$ cat src/rtl/cpu_trace_buffer_pkg.sv
// Shared types for the CPU retire trace buffer.
// TRACE_TSTAMP_EN adds a 16-bit cycle stamp to every entry.
package cpu_trace_buffer_pkg;

  typedef enum logic [1:0] {
    IDLE  = 2'd0,
    ARMED = 2'd1,
    POST  = 2'd2,
    DONE  = 2'd3
  } state_t;

  localparam int PC_W   = 32;
  localparam int INST_W = 32;
  localparam int R_W    = 32;
  localparam int TS_W   = 16;

`ifdef TRACE_TSTAMP_EN
  localparam int ENTRY_W = TS_W + PC_W + INST_W + R_W;
`else
  localparam int ENTRY_W = PC_W + INST_W + R_W;
`endif

endpackage

$ cat src/rtl/cpu_trace_buffer_trace_ram.sv
// Simple dual-port trace RAM: synchronous write, registered read.
// Only the read register is reset, so the array still maps to block RAM.
module trace_ram #(
  parameter int DEPTH = 16,
  parameter int AW    = 4,
  parameter int W     = 96
) (
  input  logic          clk,
  input  logic          rst,
  input  logic          we,
  input  logic [AW-1:0] waddr,
  input  logic [W-1:0]  wdata,
  input  logic [AW-1:0] raddr,
  output logic [W-1:0]  rdata
);

  logic [W-1:0] mem [DEPTH];

  always_ff @(posedge clk) begin
    if (we) mem[waddr] <= wdata;
  end

  always_ff @(posedge clk) begin
    if (rst) rdata <= '0;
    else     rdata <= mem[raddr];
  end

endmodule

$ cat src/rtl/cpu_trace_buffer.sv
// Circular retire trace with PC trigger and post-trigger window.
// Optional TRACE_TSTAMP_EN prepends a free-running cycle stamp.
module cpu_trace_buffer
  import cpu_trace_buffer_pkg::*;
#(
  parameter int DEPTH     = 16,
  parameter int AW        = 4,
  parameter int POST_TRIG = 8
) (
  input  logic               Clk,
  input  logic               Rst,
  input  logic               Cap_en,
  input  logic [31:0]        PC,
  input  logic [31:0]        Inst,
  input  logic [31:0]        R,
  input  logic               Arm,
  input  logic [31:0]        Trig_pc,
  input  logic               Rd_ready,
  output logic               Rd_valid,
  output logic [ENTRY_W-1:0] Rd_data,
  output logic [AW:0]        Count,
  output logic               Dropped,
  output logic [1:0]         State
);

  localparam logic [AW:0]   FULL    = (AW+1)'(DEPTH);
  localparam logic [AW:0]   CNT_1   = (AW+1)'(1);
  localparam logic [AW-1:0] POST_1  = AW'(1);
  localparam logic [AW-1:0] POST_LD = AW'(POST_TRIG);

  state_t          state, state_n;
  logic [AW-1:0]   wr_ptr, wr_ptr_n;
  logic [AW-1:0]   rd_ptr, rd_ptr_n;
  logic [AW-1:0]   post_cnt, post_n;
  logic [AW:0]     count_n;
  logic            dropped_n;
  logic            wr, acc, full;
  logic [ENTRY_W-1:0] wdata;

`ifdef TRACE_TSTAMP_EN
  logic [TS_W-1:0] ts;

  always_ff @(posedge Clk) begin
    if (Rst) ts <= '0;
    else     ts <= ts + 1'b1;
  end

  assign wdata = {ts, PC, Inst, R};
`else
  assign wdata = {PC, Inst, R};
`endif

  assign wr    = Cap_en && (state == ARMED || state == POST);
  assign acc   = Rd_valid && Rd_ready;
  assign full  = Count == FULL;
  assign State = state;

  always_comb begin
    state_n   = state;
    wr_ptr_n  = wr_ptr;
    rd_ptr_n  = rd_ptr;
    count_n   = Count;
    post_n    = post_cnt;
    dropped_n = Dropped;
    unique case (state)
      IDLE: if (Arm) begin
        state_n   = ARMED;
        wr_ptr_n  = '0;
        rd_ptr_n  = '0;
        count_n   = '0;
        dropped_n = 1'b0;
      end
      ARMED: if (Cap_en && PC == Trig_pc) begin
        post_n  = POST_LD;
        state_n = (POST_TRIG == 0) ? DONE : POST;
      end
      POST: if (Cap_en) begin
        post_n = post_cnt - 1'b1;
        if (post_cnt == POST_1) state_n = DONE;
      end
      DONE: if (Count == '0 || (acc && Count == CNT_1))
        state_n = IDLE;
      default: ;
    endcase
    // A full buffer drops its oldest entry to make room.
    if (wr) begin
      wr_ptr_n = wr_ptr + 1'b1;
      if (full) begin
        rd_ptr_n  = rd_ptr + 1'b1;
        dropped_n = 1'b1;
      end else begin
        count_n = Count + 1'b1;
      end
    end
    if (acc) begin
      rd_ptr_n = rd_ptr + 1'b1;
      count_n  = Count - 1'b1;
    end
  end

  always_ff @(posedge Clk) begin
    if (Rst) begin
      state    <= IDLE;
      wr_ptr   <= '0;
      rd_ptr   <= '0;
      post_cnt <= '0;
      Count    <= '0;
      Dropped  <= 1'b0;
      Rd_valid <= 1'b0;
    end else begin
      state    <= state_n;
      wr_ptr   <= wr_ptr_n;
      rd_ptr   <= rd_ptr_n;
      post_cnt <= post_n;
      Count    <= count_n;
      Dropped  <= dropped_n;
      Rd_valid <= (state_n == DONE) && (count_n != '0);
    end
  end

  // Reading at the next rd_ptr keeps the registered data one step ahead.
  trace_ram #(
    .DEPTH (DEPTH),
    .AW    (AW),
    .W     (ENTRY_W)
  ) u_ram (
    .clk   (Clk),
    .rst   (Rst),
    .we    (wr),
    .waddr (wr_ptr),
    .wdata (wdata),
    .raddr (rd_ptr_n),
    .rdata (Rd_data)
  );

endmodule
$ cat config.mk
export PLATFORM = ihp-sg13g2
export DESIGN_NAME = cpu_trace_buffer
export DESIGN_NICKNAME = d
export VERILOG_FILES = /design/src/rtl/cpu_trace_buffer_pkg.sv /design/src/rtl/cpu_trace_buffer_trace_ram.sv /design/src/rtl/cpu_trace_buffer.sv
export SDC_FILE = /design/constraint.sdc
export NUM_CORES = 2
export LEC_CHECK = 0
export BUFFER_PORTS_ARGS = -buffer_cell sg13g2_buf_2
export CORE_ASPECT_RATIO = 1.75
export CORE_UTILIZATION = 65
export DETAILED_ROUTE_END_ITERATION = 8
export PLACE_DENSITY = 0.92
export RECOVER_POWER = 50
export SLEW_MARGIN = 20
export SYNTH_ARGS = -nofsm -noshare
export SYNTH_HDL_FRONTEND = slang
export SYNTH_HIERARCHICAL = 1
export SYNTH_SLANG_ARGS = --single-unit
$ cat constraint.sdc
create_clock -name Clk -period 6.1 [get_ports Clk]
set_input_delay 0.915 -clock Clk [delete_from_list [all_inputs] [get_ports Clk]]
set_output_delay 0.915 -clock Clk [all_outputs]
set_load 0.05 [all_outputs]
$ cat ihp-sg13g2_excerpts/config.mk
# From ihp-sg13g2/config.mk (excerpt)
# The design's config.mk overrides what is set with ?=.
export DONT_USE_CELLS += \
sg13g2_lgcp_1 \
sg13g2_sighold \
sg13g2_slgcp_1 \
sg13g2_dfrbp_2
export IO_PLACER_V ?= Metal2
export IO_PLACER_H ?= Metal3
export CORE_MARGIN ?= 17.5
export PLACE_DENSITY ?= 0.65
export MIN_ROUTING_LAYER    ?= Metal2
export MAX_ROUTING_LAYER    ?= Metal5
$ cat ihp-sg13g2_excerpts/tech.lef
# From ihp-sg13g2/lef/sg13g2_tech.lef (excerpt)
LAYER Metal1
  TYPE ROUTING ;
  DIRECTION HORIZONTAL ;
  PITCH 0.42 ;
  WIDTH 0.16 ;
END Metal1
LAYER Metal2
  TYPE ROUTING ;
  DIRECTION VERTICAL ;
  PITCH 0.48 ;
  WIDTH 0.20 ;
END Metal2
LAYER Metal3
  TYPE ROUTING ;
  DIRECTION HORIZONTAL ;
  PITCH 0.42 ;
  WIDTH 0.20 ;
END Metal3
LAYER Metal4
  TYPE ROUTING ;
  DIRECTION VERTICAL ;
  PITCH 0.48 ;
  WIDTH 0.20 ;
END Metal4
LAYER Metal5
  TYPE ROUTING ;
  DIRECTION HORIZONTAL ;
  PITCH 0.42 ;
  WIDTH 0.20 ;
END Metal5
# From ihp-sg13g2/lef/sg13g2_stdcell.lef (excerpt)
SITE CoreSite
  CLASS CORE ;
  SIZE 0.48 BY 3.78 ;
END CoreSite
$ cat ihp-sg13g2_excerpts/setRC.tcl
# From ihp-sg13g2/setRC.tcl (excerpt)
# Resistance in kohm and capacitance in pF, per um of wire. Final timing uses extracted values instead.
set_layer_rc -layer Metal2 -resistance 2.53519E-03 -capacitance 1.69121E-04
set_layer_rc -layer Metal3 -resistance 1.54329E-03 -capacitance 1.82832E-04
set_layer_rc -layer Metal4 -resistance 6.31424E-04 -capacitance 1.66454E-04
set_layer_rc -layer Metal5 -resistance 6.84051E-04 -capacitance 8.57431E-05
set_wire_rc -signal -resistance 2.07259E-03 -capacitance 1.73072E-04
set_wire_rc -clock -resistance 2.48603E-03 -capacitance 1.44812E-04
$ cat ihp-sg13g2_excerpts/cells.lib
/* Excerpt of the cell library that the flow read, with its values unchanged. Cells: for some kinds
   of gate, the type with the most instances after synthesis. It also covers part of the worst setup
   path after synthesis. Some of that path's arcs have their delay table, with only the index points
   near the path's slews and loads. Where several tables fit an arc's edges, the slowest sets its
   delay; tables that set no delay on this path are left out. Other cells, attributes and tables are
   omitted. */
/* ihp-sg13g2/lib/sg13g2_stdcell_typ_1p20V_25C.lib */
library (sg13g2_stdcell_typ_1p20V_25C) {
  delay_model : table_lookup;
  capacitive_load_unit (1,pf);
  leakage_power_unit : "1pW";
  time_unit : "1ns";
  voltage_unit : "1V";
  nom_temperature : 25;
  nom_voltage : 1.2;
  operating_conditions (sg13g2_stdcell_typ_1p20V_25C) {
    process : 1;
    temperature : 25;
    voltage : 1.2;
  }
  lu_table_template (TIMING_DELAY_7x7ds1) {
    variable_1 : input_net_transition;
    variable_2 : total_output_net_capacitance;
  }
  cell (sg13g2_a22oi_1) {
    area : 10.8486;
    pin (Y) {
      direction : "output";
      function : "!((A1*A2)+(B1*B2))";
      max_capacitance : 0.3;
      timing () {
        related_pin : "B1";
        timing_sense : negative_unate;
        timing_type : combinational;
        when : "(A1 * !A2)";
        cell_rise (TIMING_DELAY_7x7ds1) {
          index_1 ("0.0186, 0.0966, 0.174, 0.3294");
          index_2 ("0.001, 0.0234");
          values ( \
            "0.0570122, 0.189285", \
            "0.0875936, 0.225227", \
            "0.108453, 0.259634", \
            "0.1374, 0.321113" \
          );
        }
      }
    }
    pin (A1) {
      direction : "input";
      capacitance : 0.00310361;
    }
    pin (A2) {
      direction : "input";
      capacitance : 0.00309569;
    }
    pin (B1) {
      direction : "input";
      capacitance : 0.00303787;
    }
    pin (B2) {
      direction : "input";
      capacitance : 0.00301539;
    }
  }
  cell (sg13g2_buf_1) {
    area : 7.2576;
    cell_leakage_power : 110.317;
    pin (X) {
      direction : "output";
      function : "A";
      max_capacitance : 0.3;
    }
    pin (A) {
      direction : "input";
      capacitance : 0.00226339;
    }
  }
  cell (sg13g2_buf_2) {
    area : 9.072;
    pin (X) {
      direction : "output";
      function : "A";
      max_capacitance : 0.6;
      timing () {
        related_pin : "A";
        timing_sense : positive_unate;
        timing_type : combinational;
        cell_rise (TIMING_DELAY_7x7ds1) {
          index_1 ("0.0186, 0.0966, 0.174");
          index_2 ("0.078, 0.1296, 0.216");
          values ( \
            "0.169967, 0.241918, 0.362315", \
            "0.20844, 0.280341, 0.400506", \
            "0.234213, 0.306203, 0.42641" \
          );
        }
      }
    }
    pin (A) {
      direction : "input";
      capacitance : 0.00261926;
    }
  }
  cell (sg13g2_buf_8) {
    area : 23.5872;
    pin (X) {
      direction : "output";
      function : "A";
      max_capacitance : 2.4;
      timing () {
        related_pin : "A";
        timing_sense : positive_unate;
        timing_type : combinational;
        cell_rise (TIMING_DELAY_7x7ds1) {
          index_1 ("0.0186, 0.0966, 0.174");
          index_2 ("0.001, 0.1872, 0.312");
          values ( \
            "0.0558704, 0.128711, 0.172578", \
            "0.0936785, 0.167695, 0.211413", \
            "0.118276, 0.194256, 0.23788" \
          );
        }
      }
    }
    pin (A) {
      direction : "input";
      capacitance : 0.00856578;
    }
  }
  cell (sg13g2_dfrbpq_1) {
    area : 48.9888;
    cell_leakage_power : 510.516;
    pin (Q) {
      direction : "output";
      function : "IQ";
      max_capacitance : 0.3;
    }
    pin (CLK) {
      direction : "input";
      capacitance : 0.00276968;
    }
    pin (D) {
      direction : "input";
      capacitance : 0.00141962;
    }
    pin (RESET_B) {
      direction : "input";
      capacitance : 0.00508666;
    }
    ff (IQ,IQN) {
      clear : "RESET_B'";
      clocked_on : "CLK";
      next_state : "D";
    }
  }
  cell (sg13g2_mux2_1) {
    area : 18.144;
    cell_leakage_power : 246.339;
    pin (X) {
      direction : "output";
      function : "(!S*A0)+(S*A1)";
      max_capacitance : 0.3;
    }
    pin (A0) {
      direction : "input";
      capacitance : 0.00278055;
    }
    pin (A1) {
      direction : "input";
      capacitance : 0.00288461;
    }
    pin (S) {
      direction : "input";
      capacitance : 0.00505031;
    }
  }
  cell (sg13g2_mux4_1) {
    area : 38.1024;
    pin (X) {
      direction : "output";
      function : "(A0*(!S0*!S1))+(A1*(S0*!S1))+(A2*(!S0*S1))+(A3*(S0*S1))";
      max_capacitance : 0.3;
      timing () {
        related_pin : "S0";
        timing_sense : negative_unate;
        timing_type : combinational;
        when : "(A2 * !A3 * S1)";
        cell_fall (TIMING_DELAY_7x7ds1) {
          index_1 ("0.174, 0.3294");
          index_2 ("0.001, 0.0234");
          values ( \
            "0.259685, 0.3404", \
            "0.296848, 0.377372" \
          );
        }
      }
    }
    pin (A0) {
      direction : "input";
      capacitance : 0.0027824;
    }
    pin (A1) {
      direction : "input";
      capacitance : 0.00275974;
    }
    pin (A2) {
      direction : "input";
      capacitance : 0.00278105;
    }
    pin (A3) {
      direction : "input";
      capacitance : 0.00284281;
    }
    pin (S0) {
      direction : "input";
      capacitance : 0.00824878;
    }
    pin (S1) {
      direction : "input";
      capacitance : 0.00501805;
    }
  }
  cell (sg13g2_nand2_1) {
    area : 7.2576;
    cell_leakage_power : 81.2456;
    pin (Y) {
      direction : "output";
      function : "!(A*B)";
      max_capacitance : 0.3;
      timing () {
        related_pin : "B";
        timing_sense : negative_unate;
        timing_type : combinational;
        cell_fall (TIMING_DELAY_7x7ds1) {
          index_1 ("0.0186, 0.0966");
          index_2 ("0.001, 0.0234");
          values ( \
            "0.0350609, 0.128175", \
            "0.0596944, 0.16506" \
          );
        }
      }
    }
    pin (A) {
      direction : "input";
      capacitance : 0.00288593;
    }
    pin (B) {
      direction : "input";
      capacitance : 0.00297812;
    }
  }
  cell (sg13g2_o21ai_1) {
    area : 9.072;
    pin (Y) {
      direction : "output";
      function : "!((A1+A2)*B1)";
      max_capacitance : 0.3;
      timing () {
        related_pin : "A2";
        timing_sense : negative_unate;
        timing_type : combinational;
        cell_fall (TIMING_DELAY_7x7ds1) {
          index_1 ("0.0966, 0.174, 0.3294");
          index_2 ("0.001, 0.0234, 0.039");
          values ( \
            "0.0625656, 0.168741, 0.233757", \
            "0.0752713, 0.197652, 0.26575", \
            "0.0903018, 0.244209, 0.320506" \
          );
        }
      }
      timing () {
        related_pin : "B1";
        timing_sense : negative_unate;
        timing_type : combinational;
        when : "(!A1 * A2)";
        cell_fall (TIMING_DELAY_7x7ds1) {
          index_1 ("0.0186, 0.0966, 0.174");
          index_2 ("0.001, 0.0234");
          values ( \
            "0.0305325, 0.125421", \
            "0.0513187, 0.164905", \
            "0.0623565, 0.198658" \
          );
        }
      }
    }
    pin (A1) {
      direction : "input";
      capacitance : 0.00337155;
    }
    pin (A2) {
      direction : "input";
      capacitance : 0.0033406;
    }
    pin (B1) {
      direction : "input";
      capacitance : 0.00320963;
    }
  }
}
# Use of the excerpt's cells after synthesis
# lib_cell count total_area_um2
set synth_cell_usage {}
lappend synth_cell_usage {dfrbpq_1 1653 80978.5}
lappend synth_cell_usage {mux2_1 1536 27869.2}
lappend synth_cell_usage {nand2_1 396 2874.0}
lappend synth_cell_usage {buf_1 206 1495.1}
lappend synth_cell_usage {mux4_1 192 7315.7}
lappend synth_cell_usage {buf_8 130 3066.3}
lappend synth_cell_usage {o21ai_1 114 1034.2}
lappend synth_cell_usage {a22oi_1 99 1074.0}
lappend synth_cell_usage {buf_2 70 635.0}
lappend synth_cell_usage {{other types (28)} 1229 14517.0}
lappend synth_cell_usage {{all cells} 5625 140859.0}

# Slew, load and delay along the worst setup path after synthesis
# No wires, ideal clock.
dict set report synth_launch {
  kind {input to register}
  port_arrival_ns 0.9150
}
# lib_cell arc edge_in_out in_slew_ns load_pF arc_delay_ns t_out_ns
set synth_arcs {}
lappend synth_arcs {nand2_1 {B to Y} {rise to fall} 0.0000 0.0188 0.1008 1.0158}
lappend synth_arcs {buf_1 {A to X} {fall to fall} 0.1538 0.0297 0.1720 1.1878}
lappend synth_arcs {a22oi_1 {B1 to Y} {fall to rise} 0.0998 0.0035 0.1041 1.2919}
lappend synth_arcs {o21ai_1 {A2 to Y} {rise to fall} 0.0979 0.0031 0.0728 1.3647}
lappend synth_arcs {o21ai_1 {B1 to Y} {fall to rise} 0.0428 0.0113 0.0721 1.4368}
lappend synth_arcs {buf_8 {A to X} {rise to rise} 0.1496 0.0234 0.1196 1.5564}
lappend synth_arcs {buf_8 {A to X} {rise to rise} 0.0313 0.0258 0.0718 1.6282}
lappend synth_arcs {buf_2 {A to X} {rise to rise} 0.0269 0.0983 0.2024 1.8305}
lappend synth_arcs {mux4_1 {S0 to X} {rise to fall} 0.2082 0.0029 0.2747 2.1052}
lappend synth_arcs {a22oi_1 {B1 to Y} {fall to rise} 0.0409 0.0033 0.0795 2.1847}
lappend synth_arcs {o21ai_1 {B1 to Y} {rise to fall} 0.0710 0.0014 0.0466 2.2313}
dict set report synth_path_end {
  t_arrival_ns 2.2313
  required_ns 5.9736
  slack_ns 3.7423
}

==> impl_metrics.json <==
{
  "status": "complete, but fails checks",
  "violations": "max-fanout violations",
  "p_int_uw": 22080,
  "initial_core_util_pct": 65.47,
  "yosys.area.top_type": "dfrbpq_1",
  "max_freq_ghz": 0.2422,
  "cts_resized": 0,
  "syn_inst": 5625,
  "ys.flop_type": "dfrbpq_1",
  "wl_per_cell_um": 38.03,
  "post-route-period-util_pct": 67.69,
  "comb_power_share_pct": 4.1,
  "layout.cells.non_filler": 7939,
  "startpoint_type": "register",
  "synth_seq_area_share_pct": 57.49,
  "multi_input_area_sq_um": 49960,
  "place_ws_ps": 1888,
  "wl_metal3_mm": 107.8,
  "cts_sinks": 1653,
  "yosys-top-cells-count": "dfrbpq_1, mux2_1, nand2_1",
  "synth_area_leaders": "dfrbpq_1, mux2_1, mux4_1",
  "tns_ps": 0,
  "period_needed_ps": 4129,
  "htree_levels": 5,
  "core_area_sq_um": 215200,
  "final-setup-viol-count": 0,
  "synthDominantCellAreaShare_pct": 57.49,
  "ys_warn_count": 4,
  "n_tap_cell": 0,
  "max_slew_margin_pct": 53.35,
  "ir_drop_uv": 4933,
  "row_count": 162,
  "die_h_um": 650.8,
  "worstRegToRegCells": 13,
  "antenna_found_initial": 3,
  "tritoncts": "done",
  "p_leak_uw": 4.580,
  "routed_wl_mm": 301.9,
  "holdPathStages": 1,
  "synth_most_common_cell": "dfrbpq_1",
  "dpl.hpwl_mm": 202.6,
  "drv_cap": 0,
  "synth.ff_latch_count": 1653,
  "cts_buffer_depth": 4,
  "p_sw_uw": 4189,
  "p_seq_share_pct": 58.7,
  "synthDistinctLibCells": 37,
  "antenna_cells": 0,
  "end_kind": "register",
  "swShare_pct": 15.94,
  "drc": 0,
  "hold_buffers": 0,
  "dr.first_iter.drc_count": 4130,
  "min-delay-path-class": "register to register",
  "drv_fanout": 1,
  "finalHoldViolations": 0,
  "avgSynthCellArea_sq_um": 25.04,
  "vias_per_cell": 6.723,
  "area_delta_synth_final_pct": 15.51,
  "metal2_length_mm": 167.3,
  "grt-ovfl-total": 0,
  "antenna_left": 0,
  "drt-pass1-iter-count": 5,
  "clk_pin_slew_ps": 20,
  "worstPathMaxFanout": 8,
  "rsz0062_at_grt": "false",
  "grt_max_degree": 17,
  "power.density_nw_per_um2": 161.5,
  "nFillCells": 7192,
  "tightest_slew_ps": 1170,
  "clkLatencyLatePin_ps": 450,
  "maxUsedRoutingLayer": "Metal5",
  "fp.dieW_um": 386.9,
  "grt_pass1_wl_mm": 444.5,
  "fin_nets": 8058,
  "setup_slack_ps": 1971,
  "grt_usage_pct": 15.16,
  "fin_worst_skew_ps": 29.42,
  "drive_gt1_share_pct": 5.328,
  "critPathRequiredTime_ps": 6410,
  "gp_congestion": 0.4961,
  "drv_slew": 0,
  "netlist_area_sq_um": 140900,
  "io_pins": 238,
  "dp.cells": 7667,
  "criticalPathCategory": "register to register",
  "vias": 53370,
  "cts_buffers": 256,
  "clkPwrFrac_pct": 37.2,
  "cts_setup_buffers": 0,
  "io_buffers": 237,
  "die_area_sq_um": 251800,
  "cts_root_buf": "buf_16",
  "register_area_sq_um": 80980,
  "grt_pass1_vias": 53190,
  "cp.arrival_ps": 4430,
  "wl_metal4_mm": 26.60
}
final cells by class:
class / instances / share of cell area, %
Timing Repair Buffer: 984 / 4.553
Inverter: 9 / 0.03011
Multi-Input combinational cell: 3368 / 30.71
Tie cell: 1653 / 7.373
Clock buffer: 272 / 7.569
Sequential cell: 1653 / 49.77
critical path, cell delays in order, from the launching register on:
cell      delay [ps]
dfrbpq_1         230
nor4_1           380
nand4_1          330
nand2_1          160
nand3_1          110
o21ai_1          330
buf_1            440
buf_1            390
buf_1            330
buf_1            360
buf_1            340
mux4_1           320
a22oi_1          140
o21ai_1          110
metal layers:
layer / vias up / track usage, %
Metal4: 25 / 2.127
Metal5: - / 0
Metal2: 26010 / 41.39
Metal3: 2861 / 19.26
Metal1: 24470 / -
placed cells by master (no fill, tap or decap):
master and instances:
dfrbpq_1 1653, tiehi 1653, mux2_1 1536, buf_1 837
nand2_1 399, nand3_1 390, nand2b_1 387, buf_16 271
mux4_1 192, buf_2 147, o21ai_1 114, nand4_1 102
a22oi_1 99, xor2_1 34, nor2_1 23, a21oi_1 20
nor3_1 14, and2_1 12, nor2b_1 11, nor4_1 10
inv_1 9, and3_1 5, a221oi_1 5, or2_1 3
nand3b_1 3, nand2b_2 3, or4_1 2, a21o_1 1
xnor2_1 1, or3_1 1, buf_8 1, nand2_2 1
power by group through the flow:
stage / logic, uW / registers [uW] / clock network [uW]
after floorplan: 591 / 15600 / 0
after global placement: 997 / 15500 / 0
after detailed placement: 1030 / 15500 / 0
after CTS: 1060 / 15400 / 9730
after global routing: 1170 / 15400 / 10100
final: 1080 / 15400 / 9770
final timing paths:
path | from | endpoint | slack (ps)
max | Count[2] | u_ram/rdata[32] | 1970
min reg2reg | u_ram/mem[15][6] | u_ram/mem[15][6] | 310
min | u_ram/mem[15][6] | u_ram/mem[15][6] | 310
max reg2reg | Count[2] | u_ram/rdata[32] | 1970
cell families after synthesis:
group	Yosys count	share of synthesized area [%]
DFF	1653	57.49
and+or+nand+nor	1366	8.489
AOI/OAI and AO/OA	239	1.686
muxes	1728	24.98
buffers and inverters	602	6.987
xor gates and xnor gates	35	0.3607
other	2	0.01030
flip-flops by register name, summed over array words and instances, names as in the netlist:
signal,flops
Count,5
Dropped,1
Rd_valid,1
State,2
post_cnt,4
rd_ptr,4
u_ram/mem,1536
u_ram/rdata,96
wr_ptr,4
per-stage QoR:
step	hold slack [ps]	instance area [sq um]	total power [uW]	utilization [%]
floorplan	283.4	152800	16200	-
global placement	302.1	150700	16520	70.03
detailed placement	309.3	150700	16560	70.03
CTS	317.0	163000	26220	75.75
global route	320.9	162700	26730	75.62
finish	314.5	162700	26270	75.62
Note: power is estimated with default switching activity, not from simulation.
